File: src/rtl/mult_arb_pkg.sv
// Shared widths and transaction types for the shared-multiplier arbiter.
package mult_arb_pkg;
  localparam int OPERAND_W = 16;
  localparam int PRODUCT_W = 32;
  localparam int MAX_ID_W  = 3;

  typedef struct packed {
    logic [OPERAND_W-1:0] a;
    logic [OPERAND_W-1:0] b;
    logic [MAX_ID_W-1:0]  id;
  } mult_op_t;

  typedef struct packed {
    logic [PRODUCT_W-1:0] result;
    logic [MAX_ID_W-1:0]  id;
  } mult_resp_t;
endpackage

File: src/rtl/array_mult_16.sv
// Existing combinational 16x16 unsigned multiplier, full 32-bit product.
module array_mult_16
  import mult_arb_pkg::*;
(
  input  logic [OPERAND_W-1:0] a_i,
  input  logic [OPERAND_W-1:0] b_i,
  output logic [PRODUCT_W-1:0] p_o
);
  assign p_o = {{(PRODUCT_W-OPERAND_W){1'b0}}, a_i} * {{(PRODUCT_W-OPERAND_W){1'b0}}, b_i};
endmodule

File: src/rtl/rr_arbiter_n.sv
// Round-robin arbiter: searches upward from the pointer, pointer moves past the winner on advance.
module rr_arbiter_n #(
  parameter  int N = 4,
  localparam int W = (N > 1) ? $clog2(N) : 1
) (
  input  logic         clk_i,
  input  logic         rst_ni,
  input  logic [N-1:0] req_i,
  input  logic         advance_i,
  output logic [N-1:0] grant_o,
  output logic [W-1:0] idx_o
);
  logic [W-1:0] ptr_q, ptr_d;
  logic [W-1:0] j;

  // Scan from the farthest offset down so the nearest requester above the pointer wins.
  always_comb begin
    grant_o = '0;
    idx_o   = '0;
    j       = '0;
    for (int k = N - 1; k >= 0; k--) begin
      j = W'((int'(ptr_q) + k) % N);
      if (req_i[j]) begin
        grant_o    = '0;
        grant_o[j] = 1'b1;
        idx_o      = j;
      end
    end
  end

  always_comb begin
    ptr_d = ptr_q;
    if (advance_i) begin
      ptr_d = (idx_o == W'(N - 1)) ? '0 : idx_o + W'(1);
    end
  end

  always_ff @(posedge clk_i) begin
    if (!rst_ni) begin
      ptr_q <= '0;
    end else begin
      ptr_q <= ptr_d;
    end
  end
endmodule

File: src/rtl/multiplier_arbiter_16_bit.sv
// Shares one 16x16 multiplier among NUM_REQ requesters through a two-stage
// elastic pipeline (operand register, result register) with round-robin grant.
module multiplier_arbiter_16_bit
  import mult_arb_pkg::*;
#(
  parameter  int NUM_REQ = 4,
  localparam int ID_W    = $clog2(NUM_REQ)
) (
  input  logic                         Clock_In,
  input  logic                         Reset_N_In,
  input  logic [NUM_REQ-1:0]           Req_Valid_In,
  input  logic [NUM_REQ*OPERAND_W-1:0] Req_Data_A_In,
  input  logic [NUM_REQ*OPERAND_W-1:0] Req_Data_B_In,
  output logic [NUM_REQ-1:0]           Req_Ready_Out,
  output logic                         Resp_Valid_Out,
  input  logic                         Resp_Ready_In,
  output logic [PRODUCT_W-1:0]         Resp_Result_Out,
  output logic [ID_W-1:0]              Resp_Id_Out,
  output logic                         Busy_Out
);
  logic [NUM_REQ-1:0]   grant;
  logic [ID_W-1:0]      grant_idx;
  logic                 accept;
  logic                 s1_can_load, s2_can_load;
  logic [PRODUCT_W-1:0] product;

  mult_op_t   s1_q, s1_d;
  mult_resp_t s2_q, s2_d;
  logic       s1_vld_q, s1_vld_d;
  logic       s2_vld_q, s2_vld_d;

  assign s2_can_load   = !s2_vld_q || Resp_Ready_In;
  assign s1_can_load   = !s1_vld_q || s2_can_load;
  assign Req_Ready_Out = grant & {NUM_REQ{s1_can_load & Reset_N_In}};
  assign accept        = |(Req_Valid_In & Req_Ready_Out);

  rr_arbiter_n #(.N(NUM_REQ)) u_arb (
    .clk_i     (Clock_In),
    .rst_ni    (Reset_N_In),
    .req_i     (Req_Valid_In),
    .advance_i (accept),
    .grant_o   (grant),
    .idx_o     (grant_idx)
  );

  // Stage 1: capture the granted requester's operands
  always_comb begin
    s1_d     = s1_q;
    s1_vld_d = s1_vld_q;
    if (accept) begin
      s1_d.a   = Req_Data_A_In[grant_idx*OPERAND_W +: OPERAND_W];
      s1_d.b   = Req_Data_B_In[grant_idx*OPERAND_W +: OPERAND_W];
      s1_d.id  = MAX_ID_W'(grant_idx);
      s1_vld_d = 1'b1;
    end else if (s2_can_load) begin
      s1_vld_d = 1'b0;
    end
  end

  array_mult_16 u_mult (
    .a_i (s1_q.a),
    .b_i (s1_q.b),
    .p_o (product)
  );

  // Stage 2: register the product; holds while downstream stalls
  always_comb begin
    s2_d     = s2_q;
    s2_vld_d = s2_vld_q;
    if (s2_can_load) begin
      s2_vld_d = s1_vld_q;
      if (s1_vld_q) begin
        s2_d.result = product;
        s2_d.id     = s1_q.id;
      end
    end
  end

  always_ff @(posedge Clock_In) begin
    if (!Reset_N_In) begin
      s1_vld_q <= 1'b0;
      s2_vld_q <= 1'b0;
    end else begin
      s1_vld_q <= s1_vld_d;
      s2_vld_q <= s2_vld_d;
    end
  end

  always_ff @(posedge Clock_In) begin
    s1_q <= s1_d;
    s2_q <= s2_d;
  end

  // Data registers are not reset, so outputs are gated to read zero when empty.
  assign Resp_Valid_Out  = s2_vld_q;
  assign Resp_Result_Out = s2_vld_q ? s2_q.result : '0;
  assign Resp_Id_Out     = s2_vld_q ? s2_q.id[ID_W-1:0] : '0;
  assign Busy_Out        = s1_vld_q | s2_vld_q;

  if (ID_W < MAX_ID_W) begin : g_id_hi
    logic unused_id_hi;
    assign unused_id_hi = ^s2_q.id[MAX_ID_W-1:ID_W];
  end
endmodule

File: config.mk
export PLATFORM = asap7
export DESIGN_NAME = multiplier_arbiter_16_bit
export DESIGN_NICKNAME = d
export VERILOG_FILES = /design/src/rtl/mult_arb_pkg.sv /design/src/rtl/array_mult_16.sv /design/src/rtl/rr_arbiter_n.sv /design/src/rtl/multiplier_arbiter_16_bit.sv
export SDC_FILE = /design/constraint.sdc
export NUM_CORES = 1
export LEC_CHECK = 0
export ABC_AREA = 1
export BUFFER_PORTS_ARGS = -buffer_cell BUFx2_ASAP7_75t_R
export CELL_PAD_IN_SITES_DETAIL_PLACEMENT = 1
export CELL_PAD_IN_SITES_GLOBAL_PLACEMENT = 2
export CORE_UTILIZATION = 38
export CORNER = TC
export CTS_BUF_LIST = BUFx8_ASAP7_75t_R
export DETAILED_ROUTE_END_ITERATION = 10
export PLACE_DENSITY_LB_ADDON = 0.1
export SLEW_MARGIN = 30
export SYNTH_ARGS = -nofsm -noshare
export SYNTH_HDL_FRONTEND = slang
export SYNTH_HIERARCHICAL = 1
export SYNTH_MINIMUM_KEEP_SIZE = 0
export SYNTH_SLANG_ARGS = --single-unit
File: constraint.sdc
# times in ps, capacitances in fF
create_clock -name Clock_In -period 1010 [get_ports Clock_In]
set_input_delay 50.5 -clock Clock_In [delete_from_list [all_inputs] [get_ports Clock_In]]
set_output_delay 50.5 -clock Clock_In [all_outputs]
set_load 1 [all_outputs]
==> impl_results.md, run 1 <==
* Status: completed
* Startpoint Class: flop
* Syn Inst Count at 1869
* IO Port Bufs at 174
* Largest net degree at the start of global routing at 75
* Peak fanout along the critical path at 20
* Critical path endpoint: s2_q[31]$_DFFE_PP_
* TNS Setup at 0 ps
* Worst R2R End: s2_q[31]$_DFFE_PP_
* Routing usage on M4 at 3.680%
* Critical Path End Type: flop
* Post-synthesis sequential area ratio at 10.54%
* M3 Use GR at 16.21%
* Layout Area Growth over Synthesis at 7.575%
* Ratio of cells with drive above 1 in the final layout at 36.13%
* Post-DP HPWL at 3725 um
* R2R cell count at 23
* R2r setup slk at 154 ps
* Resized Gates After CTS at 0
* MaxCap Viol Count at 0
* CTS tree: built
* Kind of critical path: reg2reg
* Ant diodes at 0
* Chip Height at 24.90 um
* Vias per inst at 6.327
* CTS Buffer Depth at 2
* Required @ worst endpoint at 1056 ps
* Worst Clk Skew at 5.791 ps
* Clk sinks at 72
* Post-CTS setup repair buffer count at 0
* DRT iter0 DRCs at 266
* Setup WS pre-CTS at 153.9 ps
* Fin. max-slew vios at 0
* Boundary Pins at 175
* Synth top area cells: FAx1 (19%), AND2x2 (13%), DFFHQNx1 (11%)
* Clock root cell: BUFx8
* Hold Path Class: in2reg
* Commonest non-fill, non-tap cell in the layout: INVx1
* Predominant post-synthesis flop cell: DFFHQNx1
* DRC viols at 0
* Final design instance area without fill at 214.3 um2
* Syn Area/Cell at 0.1066 um2
* WL M2 at 1938 um
* Clock Pin Slew Worst Setup and Hold Paths at 20 ps
* Slowest cell on crit path: FAx1
* Gr usage total at 8.950%
* Maximum clock frequency at 1168 MHz
* Clock Latency Late Sink at 60 ps
* Full die area at 619.8 um2
* Final Cycle Share at 84.74%
* Placed cell area at 210.4 um2
* Critical R2R Launch: s1_q[33]$_DFFE_PP_
* Area share of the largest cell type after synthesis at 19.26%
* RSZ-0062 raised after global routing: no
* Post-synthesis cell area at 199.2 um2
* Synth cell types at 35
* Congestion Overflow GR at 0
* Starting Density at 38.45%
* Core box area at 518.1 um2
* Slew of the pin with the lowest slew margin at 192.6 ps
* Pre-Repair DR Iteration Count at 3
* Max stage delay on crit path at 69 ps
* Busiest grt layer: M2
* Routing usage on M2 at 22.35%
* Fin crit period at 855.9 ps
* Chip width at 24.90 um
* Row count at 84
* HP Start: Reset_N_In
* Avg WL per Cell at 2.022 um
* Final WS setup at 154.1 ps
* Nets at 2300
* Async SR Flop Fraction at 0%
* CP Cell Sequence: INVx1 -> AND2x2 -> FAx1 -> INVx1 -> FAx1 -> INVx1 -> FAx1 -> INVx1 -> FAx1 -> INVx1 -> FAx1 -> INVx1 -> FAx1 -> XOR2x2 -> AOI21x1 -> OA21x2 -> OA21x2 -> INVx1 -> AOI21x1 -> OAI21x1 -> AO21x1 -> XOR2x2 -> OA21x2
* Cts hold-fix bufs at 0
* Routed wl M4 at 369 um
* Endpoints failing setup at 0
* Worst Setup SP: s1_q[33]$_DFFE_PP_
* Final core utilization at 41.37%
* Fill cells at 3569
* Num CTS Buffers at 9
* Syn_nets at 2192
* Via count at 13.60k
* Most used cell, CP: INVx1
* Number of global-route vias before repair at 13.87k
* YS warnings at 34
* Drt total wl at 4347 um
* Post-route ant nets at 0
* Most frequent cells in the layout: INVx1 (443), AND2x2 (291), FAx1 (188)
* Final GP Congestion at 0.5777
* Synth area leader: FAx1
* Final hold vios at 0
* Yosys reg bits at 72
* Slew headroom at 39.82%
* H-Tree Depth at 3
* First-pass GRT wire length at 7148 um
* M3 wire length at 1931 um
* CP arrival at 902 ps
==> routing by layer <==
metal | vias up | share of wire [%]
M4 | 109 | 8.5
M3 | 449 | 44
M6 | 0 | 0
M1 | 5338 | -
M2 | 7707 | 45
M7 | - | 0
M5 | 0 | 2.5
==> worst max-delay path: cells and delay by family (launching register included) <==
kind	cells	cell delay [ps]
flip-flops	1	59
AO/OA/AOI/OAI	7	160
adder cells (fa/ha/maj)	6	312
AND/OR/NAND/NOR	1	52
XOR/XNOR	2	77
buffers and inverters	7	173
==> cell families after synthesis <==
| logic type | after synthesis | share of synthesized area [%] |
|---|---|---|
| buffers and inverters | 541 | 13.61 |
| XOR/XNOR | 122 | 9.851 |
| flip-flops | 72 | 10.54 |
| AND/OR/NAND/NOR | 569 | 26.08 |
| AO/OA/AOI/OAI | 377 | 20.66 |
| adder cells (fa/ha/maj) | 188 | 19.26 |
==> synthesized netlist by cell type, drive strengths merged, types with 7 or more instances <==
library cell,instances
BUF,91
XOR2,115
NAND3,14
NOR2,134
AND2,294
INV,450
OAI21,169
AND3,18
AOI21,52
OA21,73
DFFHQN,72
NAND2,105
XNOR2,7
FA,188
AO21,69
==> stage by stage <==
step / hold WS (ps) / instances
final: 13.22 / 2150
after global routing: 10.06 / 2150
after CTS: 9.359 / 2145
after detailed placement: 51.51 / 2129
after global placement: 50.90 / 2129
after floorplan: 50.00 / 1869
==> worst min path at each step <==
| stage | endpoint | slack (ps) | cells after the start |
|---|---|---|---|
| 4_1_cts | Resp_Valid_Out$_SDFFE_PN0P_ | 9 | 2 |
| 5_1_grt | Resp_Valid_Out$_SDFFE_PN0P_ | 10 | 2 |
| 3_5_place_dp | s1_q[30]$_DFFE_PP_ | 52 | 1 |
| 6_report | Resp_Valid_Out$_SDFFE_PN0P_ | 13 | 2 |
| 3_3_place_gp | s1_q[22]$_DFFE_PP_ | 51 | 1 |
| 2_1_floorplan | s1_q[10]$_DFFE_PP_ | 50 | 1 |
==> sequential cells by signal, indices dropped and copies added, names as in the netlist <==
name and flops:
Resp_Valid_Out 1, s2_q 34, s1_vld_q 1, s1_q 34, u_arb/ptr_q 2
==> final cells by class <==
type,instances,area [um2],area share (%)
Multi-Input combinational cell,1256,151.1,70.51
Sequential cell,72,21.01,9.804
Inverter,450,19.83,9.253
Timing Repair Buffer,188,15.13,7.062
Tap cell,168,4.899,2.286
Clock buffer,11,1.925,0.8981
Clock inverter,5,0.3937,0.1837
Power of run 1 is not shown: default switching activity piles up to over one toggle a cycle in this logic, so the estimate is an artifact.
==> run 2, diff against run 1 <==
==> constraint.sdc (replaced) <==
# times in ps, capacitances in fF
create_clock -name Clock_In -period 830 [get_ports Clock_In]
set_input_delay 41.5 -clock Clock_In [delete_from_list [all_inputs] [get_ports Clock_In]]
set_output_delay 41.5 -clock Clock_In [all_outputs]
set_load 1 [all_outputs]
==> run 2 against run 1 <==
Against the previous run: via count increased by 0.55%; critical path depth unchanged; wire length increased by 0.55%; fmax increased by 8.7%; register-to-register slack got worse by 110 ps; largest cell class unchanged.
==> impl_results.md, run 2 (same netlist as run 1, synthesis figures left out) <==
* Status: completed
* Placed cell area at 214.9 um2 (+2.1%)
* Max stage delay on crit path at 63 ps (-6 ps)
* Num CTS Buffers at 9 (unchanged)
* Layout Area Growth over Synthesis at 10.38%
* Critical Path End Type: flop
* Core box area at 518.1 um2 (unchanged)
* Fill cells at 3648 (+2.2%)
* Maximum clock frequency at 1270 MHz (+8.7%)
* CP Cell Sequence: INVx1 -> AND2x2 -> FAx1 -> INVx1 -> FAx1 -> INVx1 -> FAx1 -> INVx1 -> FAx1 -> INVx1 -> FAx1 -> INVx1 -> FAx1 -> XOR2x2 -> AOI21x1 -> OA21x2 -> OA21x2 -> INVx1 -> AOI21x1 -> OAI21x1 -> AO21x1 -> XOR2x2 -> OA21x2
* Final GP Congestion at 0.5650 (-2.2%)
* Congestion Overflow GR at 0 (unchanged)
* Clk sinks at 72 (unchanged)
* Largest net degree at the start of global routing at 98 (+31%)
* Endpoints failing setup at 0 (unchanged)
* Chip Height at 24.90 um (unchanged)
* Clock Pin Slew Worst Setup and Hold Paths at 19 ps (about the same)
* Clock root cell: BUFx8
* DRT iter0 DRCs at 282 (+6.0%)
* CP arrival at 833 ps (-69 ps)
* Nets at 2356 (+2.4%)
* Crit-path leading delay family: adder cells
* Fin crit period at 787.3 ps (-68.57 ps)
* Final design instance area without fill at 219.9 um2 (+2.6%)
* Boundary Pins at 175 (unchanged)
* Drt total wl at 4371 um (+0.55%)
* MaxCap Viol Count at 0 (unchanged)
* Ant diodes at 0 (unchanged)
* Commonest non-fill, non-tap cell in the layout: INVx1
* Startpoint Class: flop
* Number of global-route vias before repair at 13.90k (+0.22%)
* Instance count on the critical path at 23 (unchanged)
* Register area at 21.01 um2 (unchanged)
* Most frequent cells in the layout: INVx1 (418), AND2x2 (291), FAx1 (188)
* Required @ worst endpoint at 876 ps (-181 ps)
* CTS Buffer Depth at 2 (unchanged)
* Chip width at 24.90 um (unchanged)
* Post-DP HPWL at 3842 um (+3.1%)
* R2R cell count at 23 (unchanged)
* Peak fanout along the critical path at 8 (-60%)
* Most used cell, CP: INVx1
* Starting Density at 38.45% (unchanged)
* WL M2 at 1966 um (+1.4%)
* DRC viols at 0 (unchanged)
* Multi-input logic area at 151.1 um2 (unchanged)
* Slowest cell on crit path: FAx1
* Pre-Repair DR Iteration Count at 4 (+1)
* H-Tree Depth at 3 (unchanged)
* First-pass GRT wire length at 7158 um (+0.14%)
* Gr usage total at 8.976% (+0.026 points)
* Post-route ant nets at 0 (unchanged)
* CP Buf/Inv Count at 7 (unchanged)
* IO Port Bufs at 174 (unchanged)
* Via count at 13.68k (+0.55%)
* M3 wire length at 1931 um (unchanged)
* Kind of critical path: reg2reg
* Biggest regs: s1_q (34), s2_q (34), u_arb/ptr_q (2)
* Clock Latency Late Sink at 60 ps (about the same)
* Hold path depth at 5 (+3)
* Slew headroom at 35.42% (-4.4 points)
* Slew of the pin with the lowest slew margin at 206.7 ps (+14.06 ps)
* Final hold vios at 0 (unchanged)
* Hold Path Class: in2reg
* Full die area at 619.8 um2 (unchanged)
* Vias per inst at 6.200 (-2.0%)
* Routed wl M4 at 377 um (+2.2%)
* Row count at 84 (unchanged)
* Fin. max-slew vios at 0 (unchanged)
* Worst Clk Skew at 5.880 ps (+0.08869 ps)
* Ratio of cells with drive above 1 in the final layout at 39.11% (+3.0 points)
* Final core utilization at 42.44% (+1.1 points)
* Final Cycle Share at 94.86% (+10 points)
* CTS tree: built
* Avg WL per Cell at 1.981 um (-2.0%)
-- run 2: changes by cell type in the layout (fill, tap and decap cells not counted), sizes merged --
| cell | before | now |
|---|---|---|
| INV | 455 | 454 |
| CKINVDC | 0 | 2 |
| BUF | 199 | 254 |
-- run 2: cell type report --
type                            count  share of cell area [%]
Multi-Input combinational cell   1256                   68.72
Sequential cell                    72                   9.555
Inverter                          450                   9.190
Timing Repair Buffer              244                   9.038
Tap cell                          168                   2.228
Clock buffer                       10                  0.7957
Clock inverter                      6                  0.4708
-- run 2: stage by stage --
step | setup TNS (ps) | instances | hold slack, ps | setup slack (ps)
detailed placement | -1.062 | 2173 | 51.63 | -1.062
global route | -0.3210 | 2206 | 11.50 | -0.2195
finish | 0 | 2206 | 15.28 | 42.66
global placement | 0 | 2172 | 50.94 | 10.11
floorplan | 0 | 1869 | 41.96 | 40.18
CTS | 0 | 2190 | 11.37 | 3.118
-- run 2: worst reg2reg max path: cells and delay by family, from the launching register on --
family | cells | stage delay, ps
flops | 1 | 58
compound gates | 7 | 156
fa+ha+maj | 6 | 292
buf+inv | 7 | 155
xor+xnor | 2 | 76
simple gates | 1 | 37
-- run 2: what timing repair did --
item	4_1_cts	5_1_grt
gates resized for setup	0	27
hold buffers	1	0
setup endpoints to repair	0	14
setup buffers	0	14
hold endpoints to repair	2	0
-- run 2: per-layer routing --
metal | track usage [%] | share of wire [%]
M2 | 22.62 | 45
M3 | 16.11 | 44
M4 | 3.724 | 8.6
M5 | 1.619 | 2.2
M6 | 0 | 0
M7 | 0 | 0
-- run 2: final timing paths --
path,startpoint,end,slack (ps)
worst max-delay path,s1_q[12]$_DFFE_PP_,s2_q[31]$_DFFE_PP_,43
worst min-delay path,Req_Data_A_In[4],s1_q[23]$_DFFE_PP_,15
worst max register to register,s1_q[12]$_DFFE_PP_,s2_q[31]$_DFFE_PP_,43
worst min register to register,s1_q[25]$_DFFE_PP_,s1_q[25]$_DFFE_PP_,51
Power of run 2 is left out for the same reason.
